===== src/rtl/corretor_hamming_if.sv =====
`timescale 1ns/1ps
`default_nettype none
// ============================================================================
// Module   : corretor_hamming_if
// Brief    : Codeword input stream and corrected-word output stream for
//            the Hamming(15,11) corrector.
// Revision : 1.0
// ============================================================================
interface corretor_hamming_if;
    logic [14:0] entrada;
    logic        in_valid;
    logic        in_ready;
    logic [14:0] saida;
    logic [10:0] dados;
    logic [3:0]  sindrome;
    logic        corrigido;
    logic        out_valid;
    logic        out_ready;

    modport slave (
        input  entrada, in_valid, out_ready,
        output in_ready, saida, dados, sindrome, corrigido, out_valid
    );

    modport master (
        output entrada, in_valid, out_ready,
        input  in_ready, saida, dados, sindrome, corrigido, out_valid
    );
endinterface
`default_nettype wire


===== src/rtl/corretor_hamming.sv =====
`timescale 1ns/1ps
`default_nettype none
// ============================================================================
// Module   : corretor_hamming
// Brief    : Two-stage Hamming(15,11) single-error corrector with valid/ready
//            handshake and a saturating count of corrected words.
// Revision : 1.0
// ============================================================================
module corretor_hamming #(
    parameter int CNT_W = 16
) (
    input  wire logic             clk,
    input  wire logic             rst_n,
    corretor_hamming_if.slave     bus,
    input  wire logic             limpar_cnt,
    output logic [CNT_W-1:0]      cnt_corrigidos
);

    localparam logic [CNT_W-1:0] CNT_MAX = '1;

    logic              s1_valid_q, s1_valid_d;
    logic [14:0]       s1_word_q,  s1_word_d;
    logic [3:0]        s1_sind_q,  s1_sind_d;
    logic              out_valid_q, out_valid_d;
    logic [14:0]       saida_q,    saida_d;
    logic [10:0]       dados_q,    dados_d;
    logic [3:0]        sind_q,     sind_d;
    logic              corr_q,     corr_d;
    logic [CNT_W-1:0]  cnt_q,      cnt_d;

    logic              adv1;
    logic              adv2;
    logic [3:0]        sind_in;
    logic [14:0]       flip_mask;
    logic [14:0]       s1_fixed;

    // Syndrome bit k is the parity of every position whose index has bit k set.
    always_comb begin
        logic [3:0] pos;
        sind_in = '0;
        for (int p = 1; p <= 15; p++) begin
            pos = 4'(p);
            for (int k = 0; k < 4; k++) begin
                if (pos[k]) begin
                    sind_in[k] = sind_in[k] ^ bus.entrada[p-1];
                end
            end
        end
    end

    // One-hot flip of the position named by the syndrome; zero syndrome flips nothing.
    always_comb begin
        for (int p = 1; p <= 15; p++) begin
            flip_mask[p-1] = (s1_sind_q == 4'(p));
        end
        s1_fixed = s1_word_q ^ flip_mask;
    end

    always_comb begin
        adv2        = !out_valid_q || bus.out_ready;
        adv1        = !s1_valid_q || adv2;

        s1_valid_d  = s1_valid_q;
        s1_word_d   = s1_word_q;
        s1_sind_d   = s1_sind_q;
        out_valid_d = out_valid_q;
        saida_d     = saida_q;
        dados_d     = dados_q;
        sind_d      = sind_q;
        corr_d      = corr_q;
        cnt_d       = cnt_q;

        if (adv1) begin
            s1_valid_d = bus.in_valid;
            if (bus.in_valid) begin
                s1_word_d = bus.entrada;
                s1_sind_d = sind_in;
            end
        end

        if (adv2) begin
            out_valid_d = s1_valid_q;
            if (s1_valid_q) begin
                saida_d = s1_fixed;
                dados_d = {s1_fixed[14:8], s1_fixed[6:4], s1_fixed[2]};
                sind_d  = s1_sind_q;
                corr_d  = |s1_sind_q;
            end
        end

        // Clear takes priority over a simultaneous increment.
        if (limpar_cnt) begin
            cnt_d = '0;
        end else if (out_valid_q && bus.out_ready && corr_q && (cnt_q != CNT_MAX)) begin
            cnt_d = cnt_q + CNT_W'(1);
        end
    end

    always_ff @(posedge clk or negedge rst_n) begin
        if (!rst_n) begin
            s1_valid_q  <= 1'b0;
            s1_word_q   <= '0;
            s1_sind_q   <= '0;
            out_valid_q <= 1'b0;
            saida_q     <= '0;
            dados_q     <= '0;
            sind_q      <= '0;
            corr_q      <= 1'b0;
            cnt_q       <= '0;
        end else begin
            s1_valid_q  <= s1_valid_d;
            s1_word_q   <= s1_word_d;
            s1_sind_q   <= s1_sind_d;
            out_valid_q <= out_valid_d;
            saida_q     <= saida_d;
            dados_q     <= dados_d;
            sind_q      <= sind_d;
            corr_q      <= corr_d;
            cnt_q       <= cnt_d;
        end
    end

    assign bus.in_ready   = adv1;
    assign bus.out_valid  = out_valid_q;
    assign bus.saida      = saida_q;
    assign bus.dados      = dados_q;
    assign bus.sindrome   = sind_q;
    assign bus.corrigido  = corr_q;
    assign cnt_corrigidos = cnt_q;

endmodule
`default_nettype wire


===== src/flat_wrapper.sv =====
// flat-port wrapper written by rule: the top's interface ports become plain ports
module corretor_hamming_flat 
#(
    parameter int CNT_W = 16
)
  (clk, rst_n, limpar_cnt, cnt_corrigidos, bus_entrada, bus_in_valid, bus_out_ready, bus_in_ready, bus_saida, bus_dados, bus_sindrome, bus_corrigido, bus_out_valid);
  corretor_hamming_if bus_i ();
  input  wire logic clk;
  input  wire logic rst_n;
  input  wire logic limpar_cnt;
  output logic [CNT_W-1:0] cnt_corrigidos;
  input wire logic [$bits(bus_i.entrada)-1:0] bus_entrada;
  input wire logic [$bits(bus_i.in_valid)-1:0] bus_in_valid;
  input wire logic [$bits(bus_i.out_ready)-1:0] bus_out_ready;
  output wire logic [$bits(bus_i.in_ready)-1:0] bus_in_ready;
  output wire logic [$bits(bus_i.saida)-1:0] bus_saida;
  output wire logic [$bits(bus_i.dados)-1:0] bus_dados;
  output wire logic [$bits(bus_i.sindrome)-1:0] bus_sindrome;
  output wire logic [$bits(bus_i.corrigido)-1:0] bus_corrigido;
  output wire logic [$bits(bus_i.out_valid)-1:0] bus_out_valid;
  assign bus_i.entrada = bus_entrada;
  assign bus_i.in_valid = bus_in_valid;
  assign bus_i.out_ready = bus_out_ready;
  assign bus_in_ready = bus_i.in_ready;
  assign bus_saida = bus_i.saida;
  assign bus_dados = bus_i.dados;
  assign bus_sindrome = bus_i.sindrome;
  assign bus_corrigido = bus_i.corrigido;
  assign bus_out_valid = bus_i.out_valid;
  corretor_hamming #(.CNT_W(CNT_W)) u_core (.clk(clk), .rst_n(rst_n), .bus(bus_i), .limpar_cnt(limpar_cnt), .cnt_corrigidos(cnt_corrigidos));
endmodule

===== config.mk =====
export PLATFORM = asap7
export DESIGN_NAME = corretor_hamming_flat
export DESIGN_NICKNAME = d
export VERILOG_FILES = /design/src/rtl/corretor_hamming_if.sv /design/src/rtl/corretor_hamming.sv /design/src/flat_wrapper.sv
export SDC_FILE = /design/constraint.sdc
export NUM_CORES = 1
export LEC_CHECK = 0
export ABC_AREA = 1
export BUFFER_PORTS_ARGS = -buffer_cell BUFx4_ASAP7_75t_R
export CAP_MARGIN = 20
export CORE_MARGIN = 1.2
export CORE_UTILIZATION = 53
export CORNER = BC
export CTS_BUF_LIST = BUFx8_ASAP7_75t_R
export CTS_CLUSTER_DIAMETER = 5
export DETAILED_ROUTE_END_ITERATION = 6
export PLACE_DENSITY_LB_ADDON = 0.3
export REMOVE_ABC_BUFFERS = 1
export SYNTH_ARGS = -nofsm -noshare
export SYNTH_HDL_FRONTEND = slang
export SYNTH_SLANG_ARGS = --single-unit
export TNS_END_PERCENT = 20

===== constraint.sdc =====
# times in ps, capacitances in fF
create_clock -name clk -period 180 [get_ports clk]
set_input_delay 9 -clock clk [delete_from_list [all_inputs] [get_ports clk]]
set_output_delay 9 -clock clk [all_outputs]
set_load 2 [all_outputs]

==> results of run 1 <==
[sequential cells by signal (all words and copies together), names as in the netlist]
name / flops
u_core.s1_sind_q: 4
u_core.bus.out_valid: 1
u_core.bus.sindrome: 4
u_core.bus.corrigido: 1
u_core.s1_valid_q: 1
u_core.cnt_corrigidos: 16
u_core.s1_word_q: 15
u_core.bus.saida: 4
u_core.bus.dados: 11
[synthesized netlist by cell type (3+ instances only)]
| master | count | area [µm²] |
|---|---|---|
| OAI21x1 | 26 | 3.03 |
| NAND3x1 | 3 | 0.481 |
| NAND2x2 | 3 | 0.437 |
| AO21x1 | 44 | 3.85 |
| AND2x2 | 6 | 0.525 |
| OAI22x1 | 5 | 0.729 |
| NOR2x1 | 53 | 4.64 |
| BUFx3 | 3 | 0.262 |
| XNOR2x2 | 13 | 2.08 |
| INVx1 | 61 | 2.67 |
| AND3x1 | 7 | 0.612 |
| OR4x1 | 13 | 1.33 |
| NAND2x1 | 33 | 2.89 |
| DFFASRHQNx1 | 57 | 21.6 |
| AOI21x1 | 13 | 1.52 |
| XOR2x2 | 18 | 2.89 |
| BUFx2 | 21 | 1.53 |
| INVx2 | 7 | 0.408 |
[logic make-up after synthesis]
group	Yosys count	share of synthesized area
XOR/XNOR	31	0.0945
flip-flops	57	0.411
AND/OR/NAND/NOR	124	0.223
other	1	0.000831
AO/OA/AOI/OAI	89	0.175
buffers and inverters	93	0.0953
[metal layers]
layer	vias up	part of all wire	GRT usage
M1	1504	-	-
M2	1987	0.32	0.162
M3	208	0.56	0.195
M4	48	0.086	0.0218
M5	0	0.040	0.0311
M6	0	0	0
M7	-	0	0
[repair_timing]
| item | in CTS | in global routing |
|---|---|---|
| hold endpoints to repair | 78 | 0 |
| hold buffers | 21 | 0 |
| setup endpoints to repair | 0 | 12 |
| setup buffers | 0 | 4 |
| gates resized for setup | 0 | 3 |
[through the flow]
stage	TNS, ps	power, mW	setup slack (ps)	util
after global placement	0	1.22	7.99	0.678
after global routing	-0.979	1.76	-0.498	0.722
after floorplan	-1903	0.982	-66.0	-
final	0	1.70	5.51	0.722
after CTS	0	1.71	3.88	0.716
after detailed placement	0	1.23	5.25	0.678
[critical path, delay by kind of cell, from the launching register on]
family                 cells  cell delay (ps)
AND/OR/NAND/NOR            6               78
buffers and inverters      1               18
flip-flops                 1               48
AO/OA/AOI/OAI              1               22
[worst paths after layout]
path	from	to
setup reg to reg	u_core.cnt_corrigidos[0]	u_core.cnt_corrigidos[15]
setup / recovery	u_core.cnt_corrigidos[0]	u_core.cnt_corrigidos[15]
hold reg to reg	u_core.bus.saida[0]	u_core.bus.saida[0]
min in group clk	bus_entrada[0]	u_core.s1_word_q[0]
max in group asynchronous	rst_n	u_core.bus.sindrome[3]
hold / removal	rst_n	u_core.bus.saida[0]
[cell type report]
class	count	area (µm²)	area share
well taps	72	2.10	0.0303
inverters	68	3.09	0.0446
clock buffers	12	2.10	0.0303
multi-input cells	244	26.1	0.376
flip-flops and latches	57	21.6	0.312
repair buffers	125	11.8	0.171
tie cells	57	2.49	0.0360
clock inverters	1	0.0437	0.000631
[cells in the final DEF (no fill, tap or decap), types with 2 or more instances in the layout]
master,instances
AND2x2,6
AND3x1,6
AO21x1,44
AOI21x1,13
BUFx2,21
BUFx3,32
BUFx4,68
BUFx6f,3
BUFx8,12
DFFASRHQNx1,57
INVx1,61
INVx2,8
NAND2x1,33
NAND2x2,3
NAND3x1,3
NOR2x1,53
NOR2x2,2
NOR3x1,2
OAI21x1,26
OAI22x1,5
OR4x1,13
TIEHIx1,57
XNOR2x2,13
XOR2x2,18
[power by group through the flow]
| stage | Combinational [mW] | Clock (mW) | Sequential (mW) |
|---|---|---|---|
| floorplan | 0.431 | 0 | 0.551 |
| global placement | 0.675 | 0 | 0.548 |
| CTS | 0.694 | 0.469 | 0.543 |
| finish | 0.693 | 0.466 | 0.543 |
| global route | 0.725 | 0.487 | 0.548 |
| detailed placement | 0.683 | 0 | 0.550 |
==> flow_summary.toml, run 1 <==
[floorplanning]
core_area_um2 = 96.1
num_rows = 36
start_util = 0.548
io_pins = 69
die_y_um = 12.4
die_x_um = 12.4
die-area_um2 = 153

[routing]
firstDrtPassIters = 5
drt-total-wl_um = 1000
vias_per_cell = 5.89
post_drt_wl_per_cell_um = 1.58
ant_nets = 0
dr_wl_m4_um = 86
drt_iter0_drc = 108
via_count = 3747
drc = 0
wl_m3_um = 558
wl_m2_um = 318

[pwr]
leakagePower_nw = 37.1
pwr-share-seq = 0.319
power_density_nw_per_um2 = 24500
p_sw_frac = 0.341
vdd_drop_max_uv = 6790
p_comb_frac = 0.407
p_clk_frac = 0.274
p_int_mw = 1.12
p_switching_mw = 0.580

[global_route]
grt_first_pass_wirelength_um = 1680
grt_pass1_vias = 3704
grt_max_degree = 58
grt_overflow = 0
grt_use_total = 0.0845

[sta]
timing.hold.ws_ps = -2.17
drv_slew = 0
tightest_slew_ps = 113
fin_crit_ps = 174
fmax_ghz = 5.73
rsz0062_at_grt = "true"
post-route-period-util = 0.969
finalHoldViolations = 10
skew_ps = 2.78
finalSetupViolCount = 0
slew_headroom = 0.647

[cells_and_area]
design_area_um2 = 69.3
diodes = 0
fin_nets = 582
area_growth_syn_to_layout_pct = 31.8
nFillCells = 532
finalNonFillerCells = 636
layout-drive-gt1-share = 0.337

[place]
hpwlAfterDp_um = 804
dpl_cell_area_um2 = 65.1
portBuffers = 68
routabilityCongestion = 0.543
dp.cells = 598

[clocking]
htree_num_levels = 3
cts_tree = "built"
clk_latency_ps = 39
numCtsBuffers = 9
clock_path_buffers = 2
cts_num_sinks = 57
clk_pin_slew_ps = 10
root_buffer = "BUFx8"

[logic_synthesis]
ys_ff_latch = 57
ys_types = 25
synthCells = 395
netlist_area_um2 = 52.6
syn_area_per_cell_um2 = 0.133
ys.flop_type = "DFFASRHQNx1"
yosys_warnings = 1
async_flop_share = 1.00
yosysSeqAreaShare = 0.411

[status]
status = "finished with violations"
violations = "hold timing"

[worst_setup_path]
critPathArrivalTime_ps = 207
cp.required_ps = 213
max_stage_delay_ps = 48
crit_fanout = 4
crit_chain = "NOR2x2 -> NAND2x2 -> NOR2x2 -> AOI21x1 -> NOR2x1 -> BUFx3 -> NAND2x1 -> NAND2x1"
critPathCaptureType = "register"
setup.worst_path.start_class = "register"
reg2reg_depth = 8
slowest_stage = "DFFASRHQNx1"
critPathKind = "register to register"
regToRegSetupSlack_ps = 6

[run]
cap_violations = 0

[hold_path]
hold_class = "input port to asynchronous set/reset pin"
No activity file was read; power rests on OpenSTA's default activity.
==> run 2, diff against run 1 <==
--- a/config.mk
+++ b/config.mk
@@ -5,17 +5,15 @@
 export SDC_FILE = /design/constraint.sdc
 export NUM_CORES = 1
 export LEC_CHECK = 0
-export ABC_AREA = 1
 export BUFFER_PORTS_ARGS = -buffer_cell BUFx4_ASAP7_75t_R
 export CAP_MARGIN = 20
 export CORE_MARGIN = 1.2
-export CORE_UTILIZATION = 53
+export CORE_UTILIZATION = 52
 export CORNER = BC
 export CTS_BUF_LIST = BUFx8_ASAP7_75t_R
 export CTS_CLUSTER_DIAMETER = 5
 export DETAILED_ROUTE_END_ITERATION = 6
 export PLACE_DENSITY_LB_ADDON = 0.3
-export REMOVE_ABC_BUFFERS = 1
 export SYNTH_ARGS = -nofsm -noshare
 export SYNTH_HDL_FRONTEND = slang
 export SYNTH_SLANG_ARGS = --single-unit
==> run 2 against run 1 <==
Net effect:
- the run ends with setup timing unresolved
- clock skew fell by 0.67 ps
- first-iteration DRC count decreased by 34%
- global-route usage shrank 0.088 points
- sequential share of layout area increased by 2.0 points
- cell count down 8.5%
- via count decreased by 6.2%
- sequential cell count unchanged
- utilization increased by 2.6 points
- clock-buffer cell count unchanged
- sequential power up 2%
- largest cell class unchanged
==> flow_summary.toml, run 2 <==
[status]
status = "finished with violations"
violations = "setup timing"

[pwr]
power_density_nw_per_um2 = 27100
power_mw = 1.77
p_sw_frac = 0.307
p_comb_frac = 0.412
pwr-share-seq = 0.313
p_int_mw = 1.23
leakagePower_nw = 38.1
vdd_drop_max_uv = 8310
p_clk_frac = 0.275
p_switching_mw = 0.543

[floorplanning]
core_area_um2 = 87.2
io_pins = 69
die_x_um = 12.0
die_y_um = 12.0
start_util = 0.546
die-area_um2 = 143
num_rows = 34

[clocking]
numCtsBuffers = 9
htree_num_levels = 3
cts_num_sinks = 57
clk_latency_ps = 39
clk_pin_slew_ps = 10
cts_tree = "built"
clock_path_buffers = 2
root_buffer = "BUFx8"

[cells_and_area]
mostFrequentLayoutCells = "BUFx4 (67), DFFASRHQNx1 (57), TIEHIx1 (57), INVx1 (46), BUFx3 (38)"
fin_nets = 529
area_growth_syn_to_layout_pct = 36.8
diodes = 0
final_common_cell = "BUFx4"
finalNonFillerCells = 582
layout-drive-gt1-share = 0.449
largest_reg_flops = 16
design_area_um2 = 65.2
utilization = 0.748

[place]
hpwlAfterDp_um = 725
portBuffers = 68
dpl_cell_area_um2 = 60.6
pre_cts_ws_ps = -12.3
routabilityCongestion = 0.581
dp.cells = 536

[sta]
post-route-period-util = 1.07
drv_slew = 0
finalHoldViolations = 0
fin_crit_ps = 193
fmax_ghz = 5.19
rsz0062_at_grt = "true"
slew_headroom = 0.680
timing.hold.ws_ps = 2.05
tightest_slew_ps = 102
finalSetupViolCount = 16
worst_slack_ps = -12.6
finalSetupTns_ps = -119
skew_ps = 2.11

[logic_synthesis]
synthCells = 332
ys_top_cells_by_area = "DFFASRHQNx1 (45%), XNOR2x2 (12%), AO21x1 (6.6%), AND2x2 (4.2%), NOR2x1 (4.2%)"
netlist_area_um2 = 47.7
synth_top_area_cell = "DFFASRHQNx1"
async_flop_share = 1.00
ys_types = 28
syn_area_per_cell_um2 = 0.144
synth.most_common_cell = "DFFASRHQNx1"
ys.flop_type = "DFFASRHQNx1"
ys_ff_latch = 57
synth.top_cells.by_count = "DFFASRHQNx1 (57), INVx1 (45), XNOR2x2 (37), AO21x1 (36), BUFx2 (24)"
yosysSeqAreaShare = 0.453
yosys_warnings = 1
yosys.area.top_type_share = 0.453

[hold_path]
hold_class = "input port to register"
min_from = "bus_entrada[11]"

[global_route]
grt_overflow = 0
grt_pass1_vias = 3311
grt_use_total = 0.0837
grt_max_degree = 58
grt_first_pass_wirelength_um = 1580

[worst_setup_path]
r2r-start = "u_core.cnt_corrigidos[5]"
setup.worst_path.start_class = "register"
cp.required_ps = 206
critPathArrivalTime_ps = 218
critPathLaunch = "u_core.cnt_corrigidos[5]"
crit_fanout = 5
critPathKind = "register to register"
critPathCaptureType = "register"

[run]
cap_violations = 0

[routing]
drt_iter0_drc = 71
firstDrtPassIters = 4
post_drt_wl_per_cell_um = 1.69
wl_m3_um = 479
ant_nets = 0
via_count = 3515
wl_m2_um = 365
drc = 0
drt-total-wl_um = 981
vias_per_cell = 6.04
dr_wl_m4_um = 99
run 2: changes by cell type after synthesis, moves of 7 or more:
cell / delta
OAI21x1: -19
INVx2: -7
OA21x2: +9
AO21x1: -8
OR3x1: +12
XNOR2x2: +24
NOR2x1: -30
INVx1: -16
AND2x2: +17
NAND2x1: -31
AOI21x1: -8
XOR2x2: -16
AND3x1: +11
run 2: path summary, 6_finish.rpt:
| path | to | slack, ps | cells after the start |
|---|---|---|---|
| max in group asynchronous | u_core.cnt_corrigidos[2] | 124 | 4 |
| worst max register to register | u_core.cnt_corrigidos[2] | -13 | 5 |
| min in group asynchronous | u_core.cnt_corrigidos[4] | 9 | 3 |
| worst min register to register | u_core.bus.corrigido | 44 | 1 |
| worst min-delay path | u_core.s1_word_q[11] | 2 | 3 |
| worst max-delay path | u_core.cnt_corrigidos[2] | -13 | 5 |
run 2: layout make-up:
type / count / area (µm²)
multi-input combinational: 204 / 22.2
fill: 414 / 22.0
sequential: 57 / 21.6
timing repair buffer: 135 / 12.6
tie: 57 / 2.49
clock buffer: 12 / 2.10
inverter: 45 / 1.98
tap: 68 / 1.98
clock inverter: 4 / 0.219
run 2: routing by layer:
layer  vias to the layer above  track usage  share of wire
M7                           -            0              0
M6                           0            0              0
M5                           0       0.0294          0.038
M4                          42       0.0277           0.10
M3                         208        0.167           0.49
M2                        1911        0.185           0.37
M1                        1354            -              -
run 2: timing repair:
action,4_1_cts,5_1_grt
cloned,0,0
gates resized for setup,3,1
setup endpoints to repair,16,24
pin swaps,6,5
setup buffers,1,3
hold endpoints to repair,80,10
hold buffers,20,6
run 2: cell families (layout without fill, tap and decap cells):
kind of cell,after synthesis,in the layout,synth area share
XOR/XNOR,41,41,0.139
AND/OR/NAND/NOR,101,101,0.197
flip-flops,57,57,0.453
AO/OA/AOI/OAI,62,62,0.129
other,1,57,0.000917
buffers and inverters,70,196,0.0810
run 2: worst max-delay path, stage by stage, from the launching register on:
cell	delay, ps
DFFASRHQNx1	43
OR4x1	36
OR4x2	41
OA211x2	30
XNOR2x1	12
AND2x2	16
run 2: power groups by stage:
stage / Sequential, mW / Clock, mW / Combinational, mW
floorplan: 0.536 / 0 / 0.525
global placement: 0.558 / 0 / 0.708
detailed placement: 0.560 / 0 / 0.714
CTS: 0.553 / 0.488 / 0.727
global route: 0.559 / 0.504 / 0.761
finish: 0.553 / 0.487 / 0.729
==> run 3, diff against run 2 <==
--- a/config.mk
+++ b/config.mk
@@ -5,10 +5,11 @@
 export SDC_FILE = /design/constraint.sdc
 export NUM_CORES = 1
 export LEC_CHECK = 0
+export ABC_AREA = 1
 export BUFFER_PORTS_ARGS = -buffer_cell BUFx4_ASAP7_75t_R
 export CAP_MARGIN = 20
 export CORE_MARGIN = 1.2
-export CORE_UTILIZATION = 52
+export CORE_UTILIZATION = 53
 export CORNER = BC
 export CTS_BUF_LIST = BUFx8_ASAP7_75t_R
 export CTS_CLUSTER_DIAMETER = 5
==> constraint.sdc (replaced) <==
# times in ps, capacitances in fF
create_clock -name clk -period 180 [get_ports clk]
set_input_delay 27 -clock clk [delete_from_list [all_inputs] [get_ports clk]]
set_output_delay 27 -clock clk [all_outputs]
set_load 2 [all_outputs]
==> run 3 against run 2 <==
Net effect:
- cell count rose by 6.4%
- fmax grew 7.8%
- the flow now finishes without violations
- combinational power shrank 6.2%
- sequential power fell by 2%
- largest cell class unchanged
- first-iteration DRC count is 52% higher
- largest power group unchanged
- register-to-register slack better by 14 ps
- utilization fell by 3.8 points
==> flow_summary.toml, run 3 (same netlist as run 1, synthesis figures left out) <==
[status]
status = "completed"

[place]
pre_cts_ws_ps = 1.76
dpl_cell_area_um2 = 65.2
portBuffers = 68
routabilityCongestion = 0.551
hpwlAfterDp_um = 780

[cells_and_area]
design_area_um2 = 68.2
layout-drive-gt1-share = 0.318
regArea_um2 = 21.6
final_common_cell = "BUFx4"
fin_nets = 562
largest_reg_flops = 16
diodes = 0
nFillCells = 521
area_growth_syn_to_layout_pct = 29.6
multi_input_area_um2 = 26.2
mostFrequentLayoutCells = "BUFx4 (68), INVx1 (63), DFFASRHQNx1 (57), TIEHIx1 (57), NOR2x1 (53)"

[routing]
drt_iter0_drc = 108
via_count = 3757
drt-total-wl_um = 989
wl_m3_um = 458
ant_nets = 0
wl_m2_um = 371
post_drt_wl_per_cell_um = 1.60
dr_wl_m4_um = 117
drc = 0
firstDrtPassIters = 2
vias_per_cell = 6.07

[floorplanning]
die_x_um = 12.4
die_y_um = 12.4
core_area_um2 = 96.1
num_rows = 36
die-area_um2 = 153
start_util = 0.548
io_pins = 69

[pwr]
power_density_nw_per_um2 = 25100
leakagePower_nw = 36.5
vdd_drop_max_uv = 9600

[clocking]
clk_pin_slew_ps = 11
htree_num_levels = 3
clock_path_buffers = 2
cts_tree = "built"
clk_latency_ps = 39
numCtsBuffers = 9
cts_num_sinks = 57
root_buffer = "BUFx8"

[worst_setup_path]
setup.worst_path.start_class = "register"
critPathCaptureType = "register"
cp.required_ps = 205
critPathArrivalTime_ps = 204
critPathKind = "register to register"
crit_fanout = 8

[sta]
drv_slew = 0
tightest_slew_ps = 114
finalHoldViolations = 0
worst_slack_ps = 1.32
fin_crit_ps = 179
slew_headroom = 0.645
post-route-period-util = 0.993
skew_ps = 1.85
rsz0062_at_grt = "true"
finalSetupViolCount = 0
timing.hold.ws_ps = 2.15
fmax_ghz = 5.60

[global_route]
grt_max_degree = 58
grt_pass1_vias = 3610
grt_overflow = 0
grt_use_total = 0.0826
grt_first_pass_wirelength_um = 1650

[run]
cap_violations = 0

[hold_path]
hold_class = "input port to asynchronous set/reset pin"
run 3: cell count changes in the layout (fill, tap and decap cells not counted), moves of 11 or more:
cell / delta
INVx1: +17
NAND2x1: +27
XOR2x2: +16
OR3x1: -12
AND3x1: -11
OAI21x1: +19
XNOR2x2: -24
AND2x2: -16
BUFx2: -25
NOR2x1: +30
run 3: power breakdown:
part	internal [mW]	switching, mW
Sequential	0.474	0.0670
Combinational	0.335	0.348
Clock	0.306	0.183
run 3: area by class of cell:
type | instances | share of cell area
well taps | 72 | 0.0308
clock buffers | 12 | 0.0308
multi-input cells | 244 | 0.384
repair buffers | 105 | 0.153
flip-flops and latches | 57 | 0.317
inverters | 68 | 0.0451
clock inverters | 4 | 0.00321
tie cells | 57 | 0.0366
run 3: layer usage:
metal,part of all wire,up-vias,global-route usage
M5,0.040,0,0.0281
M7,0,-,0
M2,0.38,1991,0.194
M1,-,1467,-
M6,0,0,0
M4,0.12,46,0.0278
M3,0.46,253,0.158
run 3: final timing paths:
check,start,end,slack (ps),depth (start not counted)
max in group asynchronous,rst_n,u_core.s1_sind_q[1],145,1
max reg2reg,u_core.cnt_corrigidos[8],u_core.cnt_corrigidos[6],1,8
min in group clk,bus_in_valid,u_core.s1_valid_q,6,2
min,rst_n,u_core.cnt_corrigidos[6],2,1
min reg2reg,u_core.bus.saida[3],u_core.bus.saida[3],38,1
max,u_core.cnt_corrigidos[8],u_core.cnt_corrigidos[6],1,8
run 3: worst max-delay path: stages, from the launching register on:
cell,delay (ps)
DFFASRHQNx1,45
NOR2x1,14
NAND2x1,11
NOR2x1,14
AOI21x1,21
BUFx6f,24
NAND2x2,13
NAND2x1,9
AOI21x1,11
run 3: what timing repair did:
item / CTS / global route
resized for setup: 0 / 0
hold buffers: 1 / 0
setup buffers: 1 / 5
hold endpoints to repair: 1 / 0
pin swaps: 0 / 4
gates cloned: 0 / 0
endpoints found under the setup margin: 1 / 15
run 3: through the flow:
stage	TNS, ps	utilization	power [mW]	std cells
2_1_floorplan	-26.5	-	1.03	451
3_3_place_gp	0	0.679	1.22	596
3_5_place_dp	0	0.679	1.23	596
4_1_cts	0	0.704	1.71	614
5_1_grt	-36.8	0.710	1.77	619
6_report	0	0.710	1.71	619
